`config.mk`:
```
export PLATFORM = ihp-sg13g2
export DESIGN_NAME = axi_slave_rr_arbiter
export DESIGN_NICKNAME = d
export VERILOG_FILES = /design/src/rtl/axi_arb_pkg.sv /design/src/rtl/rr_pick.sv /design/src/rtl/axi_slave_rr_arbiter.sv
export SDC_FILE = /design/constraint.sdc
export NUM_CORES = 1
export LEC_CHECK = 0
export ABC_AREA = 1
export BUFFER_PORTS_ARGS = -buffer_cell sg13g2_buf_2
export CORE_UTILIZATION = 45
export CTS_CLUSTER_DIAMETER = 120
export CTS_CLUSTER_SIZE = 5
export DETAILED_ROUTE_END_ITERATION = 10
export PLACE_DENSITY = 0.68
export SETUP_SLACK_MARGIN = 0.5
export SYNTH_ARGS = -nofsm -noshare
export SYNTH_HDL_FRONTEND = slang
export SYNTH_SLANG_ARGS = --single-unit
```
`constraint.sdc`:
```
create_clock -name clk -period 1.3 [get_ports clk]
set_input_delay 0.39 -clock clk [delete_from_list [all_inputs] [get_ports clk]]
set_output_delay 0.39 -clock clk [all_outputs]
set_load 0.02 [all_outputs]
```
`src/rtl/axi_arb_pkg.sv`:
```
// Shared types for the per-slave AXI arbiter.
//   arb_state_e : burst-tracking FSM states
//   arb_dir_e   : direction of the granted burst
//   GRANT_NONE  : grant index meaning "no master" (sliced to the grant width)
package axi_arb_pkg;

    typedef enum logic [2:0] {
        S_IDLE  = 3'd0,
        S_RADDR = 3'd1,
        S_RDATA = 3'd2,
        S_WADDR = 3'd3,
        S_WDATA = 3'd4,
        S_WRESP = 3'd5
    } arb_state_e;

    typedef enum logic {
        RD = 1'b0,
        WR = 1'b1
    } arb_dir_e;

    localparam logic [7:0] GRANT_NONE = '0;

endpackage

```
`src/rtl/rr_pick.sv`:
```
// Combinational round-robin picker.
//   req    in  N         request vector
//   ptr    in  IDX_BITS  highest-priority index (0..N-1)
//   valid  out 1         any request present
//   winner out IDX_BITS  first requester at/after ptr, wrapping modulo N
module rr_pick #(
    parameter int N        = 3,
    parameter int IDX_BITS = 2
) (
    input  logic [N-1:0]        req,
    input  logic [IDX_BITS-1:0] ptr,
    output logic                valid,
    output logic [IDX_BITS-1:0] winner
);

    logic                hi_v;
    logic [IDX_BITS-1:0] hi_w;
    logic [IDX_BITS-1:0] lo_w;

    // Scan high to low so the last hit is the lowest index: hi_* is the
    // lowest requester at/after ptr, lo_* the lowest overall (the wrap case).
    always_comb begin
        hi_v = 1'b0;
        hi_w = '0;
        lo_w = '0;
        for (int i = N - 1; i >= 0; i--) begin
            if (req[i]) begin
                lo_w = IDX_BITS'(i);
                if (IDX_BITS'(i) >= ptr) begin
                    hi_v = 1'b1;
                    hi_w = IDX_BITS'(i);
                end
            end
        end
        valid  = |req;
        winner = hi_v ? hi_w : lo_w;
    end

endmodule

```
`src/rtl/axi_slave_rr_arbiter.sv`:
```
// Per-slave AXI arbiter: one instance per crossbar slave port.
// Grants one master (read or write) by round-robin and holds the grant for a
// whole burst (address -> data -> RLAST / B response). A watchdog releases the
// slave if no handshake occurs for TIMEOUT_CYC cycles.
// Ports:
//   clk, rst                    clock, async active-low reset
//   ar_req / aw_req   [NUM_M]   ARVALID / AWVALID of masters decoded to this slave
//   *_sel                       granted master's signals (crossbar mux outputs)
//   *_s                         slave-side handshake signals
//   grant_rd/grant_wr [MIDX]    0 = none, m+1 = master m
//   busy                        FSM not idle
//   timeout                     one-cycle pulse on watchdog release
module axi_slave_rr_arbiter
    import axi_arb_pkg::*;
#(
    parameter int NUM_M       = 3,
    parameter int MIDX_BITS   = 2,
    parameter int TIMEOUT_CYC = 1024
) (
    input  logic                 clk,
    input  logic                 rst,
    input  logic [NUM_M-1:0]     ar_req,
    input  logic [NUM_M-1:0]     aw_req,
    input  logic                 arvalid_sel,
    input  logic                 arready_s,
    input  logic                 rvalid_s,
    input  logic                 rlast_s,
    input  logic                 rready_sel,
    input  logic                 awvalid_sel,
    input  logic                 awready_s,
    input  logic                 wvalid_sel,
    input  logic                 wlast_sel,
    input  logic                 wready_s,
    input  logic                 bvalid_s,
    input  logic                 bready_sel,
    output logic [MIDX_BITS-1:0] grant_rd,
    output logic [MIDX_BITS-1:0] grant_wr,
    output logic                 busy,
    output logic                 timeout
);

    localparam int                   CNT_W  = $clog2(TIMEOUT_CYC);
    localparam logic [MIDX_BITS-1:0] G_NONE = GRANT_NONE[MIDX_BITS-1:0];
    localparam logic [MIDX_BITS-1:0] LAST_M = MIDX_BITS'(NUM_M - 1);
    localparam logic [CNT_W-1:0]     WD_MAX = CNT_W'(TIMEOUT_CYC - 1);

    arb_state_e           state_q, state_d;
    arb_dir_e             last_dir_q, last_dir_d;
    logic [MIDX_BITS-1:0] rd_ptr_q, rd_ptr_d;
    logic [MIDX_BITS-1:0] wr_ptr_q, wr_ptr_d;
    logic [MIDX_BITS-1:0] grant_rd_q, grant_rd_d;
    logic [MIDX_BITS-1:0] grant_wr_q, grant_wr_d;
    logic                 timeout_q, timeout_d;
    logic [CNT_W-1:0]     wdog_q, wdog_d;

    logic                 rd_vld, wr_vld;
    logic [MIDX_BITS-1:0] rd_win, wr_win;
    logic                 progress;
    logic                 pick_rd;

    rr_pick #(.N(NUM_M), .IDX_BITS(MIDX_BITS)) u_pick_rd (
        .req(ar_req), .ptr(rd_ptr_q), .valid(rd_vld), .winner(rd_win)
    );

    rr_pick #(.N(NUM_M), .IDX_BITS(MIDX_BITS)) u_pick_wr (
        .req(aw_req), .ptr(wr_ptr_q), .valid(wr_vld), .winner(wr_win)
    );

    // Both directions requesting: serve the one not served last time.
    assign pick_rd = rd_vld && (!wr_vld || last_dir_q == WR);

    always_comb begin
        state_d    = state_q;
        last_dir_d = last_dir_q;
        rd_ptr_d   = rd_ptr_q;
        wr_ptr_d   = wr_ptr_q;
        grant_rd_d = grant_rd_q;
        grant_wr_d = grant_wr_q;
        timeout_d  = 1'b0;
        wdog_d     = '0;
        progress   = 1'b0;

        unique case (state_q)
            S_IDLE: begin
                if (pick_rd) begin
                    state_d    = S_RADDR;
                    grant_rd_d = rd_win + MIDX_BITS'(1);
                    rd_ptr_d   = (rd_win == LAST_M) ? '0 : rd_win + MIDX_BITS'(1);
                    last_dir_d = RD;
                end else if (wr_vld) begin
                    state_d    = S_WADDR;
                    grant_wr_d = wr_win + MIDX_BITS'(1);
                    wr_ptr_d   = (wr_win == LAST_M) ? '0 : wr_win + MIDX_BITS'(1);
                    last_dir_d = WR;
                end
            end
            S_RADDR: begin
                if (arvalid_sel && arready_s) begin
                    progress = 1'b1;
                    state_d  = S_RDATA;
                end
            end
            S_RDATA: begin
                if (rvalid_s && rready_sel) begin
                    progress = 1'b1;
                    if (rlast_s) begin
                        state_d    = S_IDLE;
                        grant_rd_d = G_NONE;
                    end
                end
            end
            S_WADDR: begin
                if (awvalid_sel && awready_s) begin
                    progress = 1'b1;
                    state_d  = S_WDATA;
                end
            end
            S_WDATA: begin
                if (wvalid_sel && wready_s) begin
                    progress = 1'b1;
                    if (wlast_sel) state_d = S_WRESP;
                end
            end
            S_WRESP: begin
                if (bvalid_s && bready_sel) begin
                    progress   = 1'b1;
                    state_d    = S_IDLE;
                    grant_wr_d = G_NONE;
                end
            end
            default: begin
                state_d    = S_IDLE;
                grant_rd_d = G_NONE;
                grant_wr_d = G_NONE;
            end
        endcase

        // Watchdog: stays zero in IDLE, so every entry into a busy state starts
        // from zero. Any handshake restarts the count.
        if (state_q != S_IDLE && !progress) begin
            if (wdog_q == WD_MAX) begin
                state_d    = S_IDLE;
                grant_rd_d = G_NONE;
                grant_wr_d = G_NONE;
                timeout_d  = 1'b1;
            end else begin
                wdog_d = wdog_q + CNT_W'(1);
            end
        end
    end

    always_ff @(posedge clk or negedge rst) begin
        if (!rst) begin
            state_q    <= S_IDLE;
            last_dir_q <= WR;
            rd_ptr_q   <= '0;
            wr_ptr_q   <= '0;
            grant_rd_q <= G_NONE;
            grant_wr_q <= G_NONE;
            timeout_q  <= 1'b0;
            wdog_q     <= '0;
        end else begin
            state_q    <= state_d;
            last_dir_q <= last_dir_d;
            rd_ptr_q   <= rd_ptr_d;
            wr_ptr_q   <= wr_ptr_d;
            grant_rd_q <= grant_rd_d;
            grant_wr_q <= grant_wr_d;
            timeout_q  <= timeout_d;
            wdog_q     <= wdog_d;
        end
    end

    assign grant_rd = grant_rd_q;
    assign grant_wr = grant_wr_q;
    assign busy     = (state_q != S_IDLE);
    assign timeout  = timeout_q;

endmodule

```
==> impl_results.md, run 1 <==
- CTS tree: done
- Worst hold start: wdog_q[9]
- Hold endpoint: wdog_q[9]
- Detailed-route DRC error count: 0
- Worst Reg2Reg Path Length in Cells: 8
- Fin Clk Skew: 0.002830 ns
- Die H: between 100 and 150 um
- Mapped Nets: around 190
- Initial antenna violation count: 0
- CP Cell Sequence: nand2_2 -> nor3_2 -> nand3_1 -> nor3_2 -> nand3_1 -> nor2b_2 -> buf_8 -> nor2b_1
- Dpl cells: 199
- Final net count: 261
- Slowest cell on crit path: dfrbpq_2
- First-pass GRT wire length: about 7.8 mm
- Syn Area/Cell: 13.60 um2
- Routed vias/inst: roughly 5.6
- Layout Cells excl Fill: 240
- Hold Buf Count CTS: 0
- Seq/Total Area, Yosys: around 50%
- RSZ-0062 raised after global routing: yes
- Initial Utilization: 47.32%
- Clock power share: about a tenth
- CP arrival: 1.17 ns
- Yosys cell types: 20
- Reg2Reg Launch Point: wdog_q[0]
- Worst Setup Path Type: reg2reg
- P_sw: slightly above 0.9 mW
- CP Launch Type: flop
- Via count of the first global-routing pass: about 1300
- Slew Limit Fails: 0
- Placement Setup Slack: 0.04592 ns
- Hold depth: 2
- Reg clk slew, reported paths: 0.05 ns
- Fill count: 240
- Worst setup margin: 0.2086 ns
- Final Hold Fails: 0
- Buffer and inverter count on the worst path: 1
- Iteration-0 DRC Markers: 116
- Maximum vdd drop: 9.844 mV
- Via count: 1349
- Max-cap violation count: 0
- CP max FO: 8
- Largest net degree at the start of global routing: 9
- Slew @ Worst Pin: 0.2156 ns
- Max Fclk: 916.3 MHz
- Yosys reg bits: 23
- Wire per inst: 21.57 um
- Critical path's top delay family: simple AND/OR/NAND/NOR gates
- Leak: 118.3 nW
- Maximum buffer depth of the clock tree: 2
- Final period util: 83.95%
- IO Port Bufs: 25
- Worst Setup End Kind: flop
- Reg-to-reg slack, setup: 0.21 ns
- Antenna-violating nets left: 0
- Cell Pwr Density: 922.8 nW/um2
- Hold WC Path Type: reg2reg
- HPWL after DPL: 3.482 mm
- Core area: 4801 um2
- Routed WL: slightly above 5 mm
- GP Congestion: about 0.45
- Share of layout cells above drive strength 1: 40.83%
- Total gr overflow: 0
- Area Growth Syn to Fin: 44.09%
- Critical Path Max Stage Delay: 0.20 ns
- # IOs: 26
- Int Pwr: 2.086 mW
- Die area: between 10000 and 15000 um2
- Switching Share: 30.93%
- GRT Overall Usage: 6.372%
- Rows: 18
- Logic gate share of total power: 43.5%
- Reg2reg end: grant_rd[0]
- Synth warnings: 1
- Post-synthesis cell area: 2272 um2
- Sequential fraction of design power: 46.5%
- Worst relative slew slack: 91.40%
- Drt pass-1 iters: 4
- Number of H-tree levels: 2
- Min cycle time layout: roughly 1.1 ns
- Final Power: 3.021 mW
- Clock sink count: 23
- TAP cells: 0
- Setup_tns: 0 ns
- Number of CTS-inserted buffers: 5
- Outcome: completed
- CTS root buffer: buf_4
- Finish-stage setup viols: 0
- Worst-Skew Late Latency: 0.19 ns
- Die width: approximately 110 um
- CP required: 1.38 ns
- Mapped Cells: between 150 and 200
- Max-fanout violation count: 0
- N_diodes: 0
## power groups by stage
| stage | Sequential, mW | Combinational, mW | Clock [mW] |
|---|---|---|---|
| finish | 1.40 | 1.31 | 0.302 |
| global route | 1.42 | 1.43 | 0.336 |
| global placement | 1.37 | 0.783 | 0 |
| detailed placement | 1.38 | 0.811 | 0 |
| CTS | 1.39 | 1.01 | 0.310 |
| floorplan | 1.38 | 0.578 | 0 |
## cell usage in the layout (no fill, tap or decap), types with 2 or more instances in the layout
cell type,synthesis,routed
inv_2,1,6
dfrbpq_2,0,10
buf_4,0,7
dfrbpq_1,23,13
nor2b_1,10,8
nor2_2,0,9
inv_1,25,17
nand2_1,35,25
buf_8,0,9
inv_4,0,2
a21oi_1,5,3
nand2_2,1,11
buf_2,1,24
o21ai_1,6,6
nor2b_2,1,3
a21oi_2,0,2
buf_1,0,33
nor3_1,13,3
nand3_1,16,16
nor3_2,2,12
nand4_1,2,2
nor2_1,21,12
inv_8,0,2
## cell usage after synthesis
cell / count / area (um2)
or2_1: 1 / 9.072
nor3_2: 2 / 32.66
nor2_1: 21 / 152.4
dfrbpq_1: 23 / 1127
o21ai_1: 6 / 54.43
a21o_1: 1 / 12.70
nand2b_1: 1 / 9.072
nor2b_2: 1 / 12.70
nor3_1: 13 / 117.9
buf_2: 1 / 9.072
nand4_1: 2 / 21.77
nand2_1: 35 / 254.0
nand2_2: 1 / 10.89
or3_1: 1 / 12.70
nand3_1: 16 / 145.2
inv_1: 25 / 136.1
nor2b_1: 10 / 90.72
inv_2: 1 / 7.258
a21oi_1: 5 / 45.36
nor4_1: 1 / 10.89
## tightest hold or removal path: stages, from the launching register on
cell,delay (ns)
dfrbpq_1,0.19
nor2_2,0.07
nor2_2,0.03
## how the worst max path moves through the flow
stage / slack [ns] / depth (start not counted) / to / startpoint
final: 0.21 / 8 / grant_rd[0] / wdog_q[0]
after global routing: 0.11 / 8 / grant_wr[1] / wdog_q[0]
after CTS: 0.21 / 8 / grant_rd[0] / wdog_q[0]
after detailed placement: 0.05 / 9 / state_q[1] / ar_req[1]
after global placement: 0.08 / 9 / state_q[1] / ar_req[1]
after floorplan: 0.19 / 8 / grant_rd[0] / aw_req[2]
## kinds of logic (layout without fill, tap and decap cells)
logic type,after synthesis,after routing,synth area share [%]
AO/OA/AOI/OAI,12,12,4.952
buffers and inverters,27,100,6.709
flip-flops,23,23,49.60
AND/OR/NAND/NOR,105,105,38.74
## through the flow
stage	utilization (%)	cell area [um2]	hold slack, ns
6_report	68.18	3273	0.3151
4_1_cts	62.13	2983	0.3197
2_1_floorplan	-	2341	0.2579
3_3_place_gp	54.50	2616	0.2671
3_5_place_dp	54.50	2616	0.2708
5_1_grt	68.18	3273	0.3391
## sequential cells by signal, indices dropped and copies added (netlist names)
signal,count
grant_rd,2
grant_wr,2
last_dir_q,1
rd_ptr_q,2
state_q,3
timeout,1
wdog_q,10
wr_ptr_q,2
## metal layers
layer   vias up  wire length, um  GRT usage (%)
Metal1      698                -              -
Metal2      612             3294          19.03
Metal3       39             1634          7.781
Metal4        0              247         0.1754
Metal5        -                0              0
## what timing repair did
action                                  CTS  global route
resized for setup                        26            35
setup buffers                            21            14
endpoints found under the setup margin   29            29
pin swaps                                14            18
## area by class of cell
class,count,area (um2),area share (%)
Inverter,26,188.7,5.765
Sequential cell,23,1145,34.98
Timing Repair Buffer,68,698.5,21.34
Multi-Input combinational cell,117,1163,35.53
Clock inverter,1,5.443,0.1663
Clock buffer,5,72.58,2.217
(Power assumes the default switching activity.)
==> run 2: changes to the inputs <==
--- a/config.mk
+++ b/config.mk
@@ -11,7 +11,7 @@
 export CTS_CLUSTER_DIAMETER = 120
 export CTS_CLUSTER_SIZE = 5
 export DETAILED_ROUTE_END_ITERATION = 10
-export PLACE_DENSITY = 0.68
+export PLACE_DENSITY = 0.7
 export SETUP_SLACK_MARGIN = 0.5
 export SYNTH_ARGS = -nofsm -noshare
 export SYNTH_HDL_FRONTEND = slang
==> constraint.sdc (replaced) <==
create_clock -name clk -period 1 [get_ports clk]
set_input_delay 0.3 -clock clk [delete_from_list [all_inputs] [get_ports clk]]
set_output_delay 0.3 -clock clk [all_outputs]
set_load 0.02 [all_outputs]
==> run 2 against run 1 <==
Compared with the run above:
- the flow now finishes with violations (setup timing)
- worst hold slack lost 0.00075 ns
- setup slack lost 0.30 ns
- via count grew 10%
- clock power grew 27%
- core utilization grew 6.7 points
- maximum frequency shrank 0.11%
- combinational power grew 47%
- first-iteration DRC count shrank 7.8%
- design area grew 9.9%
- critical endpoint is now wdog_q[9]
- sequential power grew 29%
- largest cell class unchanged
- die area is the same
- sequential cell count is the same
==> impl_results.md, run 2 (synthesis gave the netlist of run 1 again) <==
- Outcome: finished, violations left
- Failing checks: setup timing
- CP startpoint: wdog_q[2]
- P_sw: 1.275 mW
- WP depth: 10
- Post-Layout Inst Area: approximately 3600 um2
- Slew @ Worst Pin: 0.1711 ns
- First-pass GRT wire length: 8.812 mm
- Metal3 wire len: 1.961 mm
- Iteration-0 DRC Markers: 107
- Detailed-route DRC error count: 0
- Worst setup margin: -0.09261 ns
- Int Pwr: 2.828 mW
- Sequential fraction of design power: 43.9%
- Reg with most FFs: wdog_q
- HPWL after DPL: 3.676 mm
- Slew Limit Fails: 0
- Most common cell after layout, fill and taps aside: buf_1
- Dpl cells: between 200 and 250
- CP Cell Sequence: inv_2 -> nor3_2 -> nand3_1 -> buf_1 -> buf_2 -> nor2b_2 -> nand3_1 -> inv_2 -> nor2_2 -> nor2_1
- Largest net degree at the start of global routing: 9
- Reg2Reg Launch Point: wdog_q[2]
- Largest registers: wdog_q (10), state_q (3)
- Rows: 18
- CTS root buffer: buf_4
- Clock power share: 9.4%
- Routed WL: 5.658 mm
- Initial Utilization: 47.32%
- Clock sink count: 23
- Cell Pwr Density: 1141 nW/um2
- Wire per inst: 20.73 um
- Via count of the first global-routing pass: 1472
- Final period util: 109.3%
- Fill count: approximately 220
- CP Launch Type: flop
- Die width: 106.1 um
- Routed vias/inst: about 5.4
- Worst relative slew slack: roughly 93%
- Number of H-tree levels: 2
- Worst Setup Path Type: reg2reg
- Leak: 104.0 nW
- GRT Overall Usage: 7.034%
- Finish-stage setup viols: 15
- Worst Setup End Kind: flop
- Switching Share: 31.08%
- Worst-Skew Late Latency: 0.18 ns
- Initial antenna violation count: 0
- Min cycle time layout: 1.093 ns
- Worst hold start: last_dir_q
- Maximum buffer depth of the clock tree: 2
- Number of flip-flops under the largest register name: 10
- Core area: 4801 um2
- Placed Area: 2930 um2
- Max-cap violation count: 0
- Fin Clk Skew: 0.001701 ns
- Hold WC Path Type: reg2reg
- TAP cells: 0
- Area Growth Syn to Fin: 58.31%
- # IOs: 26
- Critical path's top delay family: simple AND/OR/NAND/NOR gates
- Buffer and inverter count on the worst path: 4
- Die area: 11250 um2
- Slowest cell on crit path: dfrbpq_1
- Final net count: between 200 and 300
- Placement Setup Slack: -0.1262 ns
- N_diodes: 0
- CP arrival: 1.16 ns
- Metal2 WL: 3.284 mm
- Number of CTS-inserted buffers: 5
- GP Congestion: 0.4583
- Worst Reg2Reg Path Length in Cells: 10
- RSZ-0062 raised after global routing: yes
- CP max FO: 2
- CTS tree: done
- Reg2reg end: wdog_q[9]
- Logic gate share of total power: 46.8%
- Reg-to-reg slack, setup: -0.09 ns
- Max-fanout violation count: 0
- Layout Cells excl Fill: 273
- Share of layout cells above drive strength 1: 41.76%
- Drt pass-1 iters: 4
- Maximum vdd drop: 14.21 mV
- Max Fclk: 915.2 MHz
- Most frequent cells in the layout: 53 x buf_1, 34 x buf_2, 25 x nand2_1
- Final Power: between 4 and 5 mW
- Setup_tns: -0.7975 ns
- Antenna-violating nets left: 0
- CP required: around 1.1 ns
- Wire length on Metal4: 412 um
- Total gr overflow: 0
- Via count: roughly 1500
- Die H: about 110 um
- IO Port Bufs: 25
- Crit path to: wdog_q[9]
- Reg clk slew, reported paths: 0.05 ns
- Final Hold Fails: 0
- Critical Path Max Stage Delay: about 0.20 ns
## run 2: cell type report
type | instances | area, um2 | area share [%]
clock buffer | 5 | 72.58 | 2.018
timing repair buffer | 101 | 1014 | 28.20
sequential | 23 | 1145 | 31.84
multi-input combinational | 117 | 1165 | 32.39
clock inverter | 1 | 5.443 | 0.1514
inverter | 26 | 194.1 | 5.399
## run 2: power by group through the flow
stage          Clock (mW)  Sequential (mW)  Combinational (mW)
3_3_place_gp            0             1.79                1.21
2_1_floorplan           0             1.80               0.747
3_5_place_dp            0             1.79                1.25
4_1_cts             0.394             1.78                1.65
6_report            0.384             1.80                1.92
5_1_grt             0.420             1.82                2.09
## run 2: per-layer routing
metal	share of wire, %	vias up	global-route usage [%]
Metal1	-	762	-
Metal4	7.3	0	0.2192
Metal3	35	60	9.100
Metal2	58	663	20.30
Metal5	0	-	0
## run 2: repair_timing
| action | CTS | global route |
|---|---|---|
| hold buffers | 0 | 0 |
| setup buffers | 22 | 5 |
| resized for setup | 46 | 29 |
| pin swaps | 13 | 12 |
| setup endpoints to repair | 48 | 34 |
## run 2: worst min path at each step
stage / endpoint / cells after the start
floorplan: wdog_q[0] / 1
global route: last_dir_q / 1
global placement: wdog_q[9] / 2
detailed placement: last_dir_q / 1
CTS: last_dir_q / 1
finish: last_dir_q / 1
## run 2: stage by stage
| stage | hold slack (ns) | utilization [%] |
|---|---|---|
| floorplan | 0.2470 | - |
| global placement | 0.3015 | 61.04 |
| detailed placement | 0.3050 | 61.04 |
| CTS | 0.3181 | 71.20 |
| global route | 0.3317 | 74.91 |
| finish | 0.3144 | 74.91 |
==> run 3: changes to the inputs <==
--- a/config.mk
+++ b/config.mk
@@ -12,6 +12,7 @@
 export CTS_CLUSTER_SIZE = 5
 export DETAILED_ROUTE_END_ITERATION = 10
 export PLACE_DENSITY = 0.7
+export RECOVER_POWER = 50
 export SETUP_SLACK_MARGIN = 0.5
 export SYNTH_ARGS = -nofsm -noshare
 export SYNTH_HDL_FRONTEND = slang
==> run 3 against run 2 <==
Compared with the run above:
- the flow still finishes with violations (setup timing)
- total power fell by 0.16%
- clock skew about the same
- wire length did not move
- critical path depth unchanged
- critical path type unchanged
- largest cell class unchanged
- largest power group unchanged
==> impl_results.md, run 3 (synthesis gave the netlist of run 1 again) <==
- Max-fanout violation count: 0
- Slew Limit Fails: 0
- CP startpoint: wdog_q[2]
- Die area: 11250 um2
- Reg2Reg Launch Point: wdog_q[2]
- Wire per inst: 20.73 um
- Max Fclk: 910.9 MHz
- Worst relative slew slack: approximately nine tenths
- Final Hold Fails: 0
- Total gr overflow: 0
- Drt pass-1 iters: 4
- Number of CTS-inserted buffers: 5
- Number of H-tree levels: 2
- TAP cells: 0
- Antenna-violating nets left: 0
- Min cycle time layout: 1.098 ns
- Number of flip-flops under the largest register name: 10
- Wire length on Metal4: a little over 400 um
- # IOs: 26
- Dpl cells: 240
- Core Util, Final: 73.85%
- Worst setup margin: -0.09778 ns
- Rows: 18
- Die width: 106.1 um
- Die H: 106.1 um
- Initial Utilization: 47.32%
- Iteration-0 DRC Markers: 106
- Max-cap violation count: 0
- Hold Buf Count CTS: 0
- Most common cell after layout, fill and taps aside: buf_1
- Slew @ Worst Pin: 0.2145 ns
- GRT Overall Usage: 7.034%
- CP arrival: 1.17 ns
- Maximum vdd drop: approximately 23 mV
- Routed vias/inst: 5.473
- CP Launch Type: flop
- CTS root buffer: buf_4
- CP required: 1.07 ns
- Failing checks: setup timing
- CTS tree: done
- Via count: between 1000 and 1500
- Outcome: finished, violations left
- Worst hold start: last_dir_q
- Hold Slack: 0.3144 ns
- Finish-stage setup viols: 15
- Routed WL: 5.658 mm
- Area Growth Syn to Fin: 56.07%
- CP max FO: 2
- Via count of the first global-routing pass: 1472
- Setup_tns: -0.8549 ns
- Worst-Skew Late Latency: about 0.18 ns
- Metal3 wire len: a little under 2 mm
- Fin Clk Skew: 0.001879 ns
- First-pass GRT wire length: 8.812 mm
- Maximum buffer depth of the clock tree: 2
- Reg clk slew, reported paths: 0.05 ns
- Hold WC Path Type: reg2reg
- HPWL after DPL: about 3.7 mm
- Leak: 105.4 nW
- Reg with most FFs: wdog_q
- Uppermost layer routed: Metal4
- Most frequent cells in the layout: 57 x buf_1, 33 x buf_2, 25 x nand2_1
- Final net count: 294
- Layout Cells excl Fill: 273
- Worst Setup Path Type: reg2reg
- N_diodes: 0
- Clock sink count: 23
- RSZ-0062 raised after global routing: yes
- Largest registers: wdog_q (10), state_q (3)
- Share of layout cells above drive strength 1: 40.29%
- Metal2 WL: 3.283 mm
- Largest net degree at the start of global routing: 9
- Initial antenna violation count: 0
- Final period util: 109.8%
- GP Congestion: 0.4583
- Cell Pwr Density: 1155 nW/um2
- Detailed-route DRC error count: 0
- IO Port Bufs: 25
- Worst Setup End Kind: flop
- Core area: 4801 um2
## run 3: cell types whose count changed in the layout (fill, tap and decap cells not counted)
| cell | previous run | this run |
|---|---|---|
| buf_1 | 53 | 57 |
| buf_2 | 34 | 33 |
| buf_8 | 13 | 10 |
## run 3: layer usage
metal	global-route usage, %	up-vias
Metal1	-	762
Metal2	20.30	671
Metal3	9.100	61
Metal4	0.2192	0
Metal5	0	-
## run 3: final cells by class
type | count | area (um2)
Clock inverter | 1 | 5.443
Fill cell | 221 | 1256
Timing Repair Buffer | 101 | 963.4
Multi-Input combinational cell | 117 | 1165
Clock buffer | 5 | 72.58
Inverter | 26 | 194.1
Sequential cell | 23 | 1145
## run 3: worst max-delay path, stage by stage (launching register included)
cell	delay (ns)
dfrbpq_1	0.20
inv_2	0.04
nor3_2	0.11
nand3_1	0.15
buf_1	0.10
buf_2	0.08
nor2b_2	0.07
nand3_1	0.10
inv_2	0.06
nor2_2	0.03
nor2_1	0.05
## run 3: final timing paths
check,end,slack [ns],cells past startpoint
max in group asynchronous,wr_ptr_q[1],0.32,2
min,last_dir_q,0.31,1
min in group asynchronous,wdog_q[0],0.40,1
max reg2reg,wdog_q[9],-0.1,10
min reg2reg,last_dir_q,0.31,1
max,wdog_q[9],-0.1,10
## run 3: power by group
group	switching (mW)	internal (mW)
combinational	0.950	0.961
clock	0.198	0.188
sequential	0.131	1.67
## run 3: per-stage QoR
step           power (mW)  instance area (um2)  setup WS, ns
3_5_place_dp        3.040                 2930       -0.1262
6_report            4.097                 3545      -0.09778
2_1_floorplan       2.551                 2344      -0.01836
5_1_grt             4.322                 3545       -0.1777
4_1_cts             3.828                 3418      -0.05154
3_3_place_gp        2.998                 2930      -0.09751
## run 3: repair_timing
action | 4_1_cts | 5_1_grt
pin swaps | 13 | 12
gates resized for setup | 46 | 29
endpoints found under the setup margin | 48 | 34
setup buffers | 22 | 5
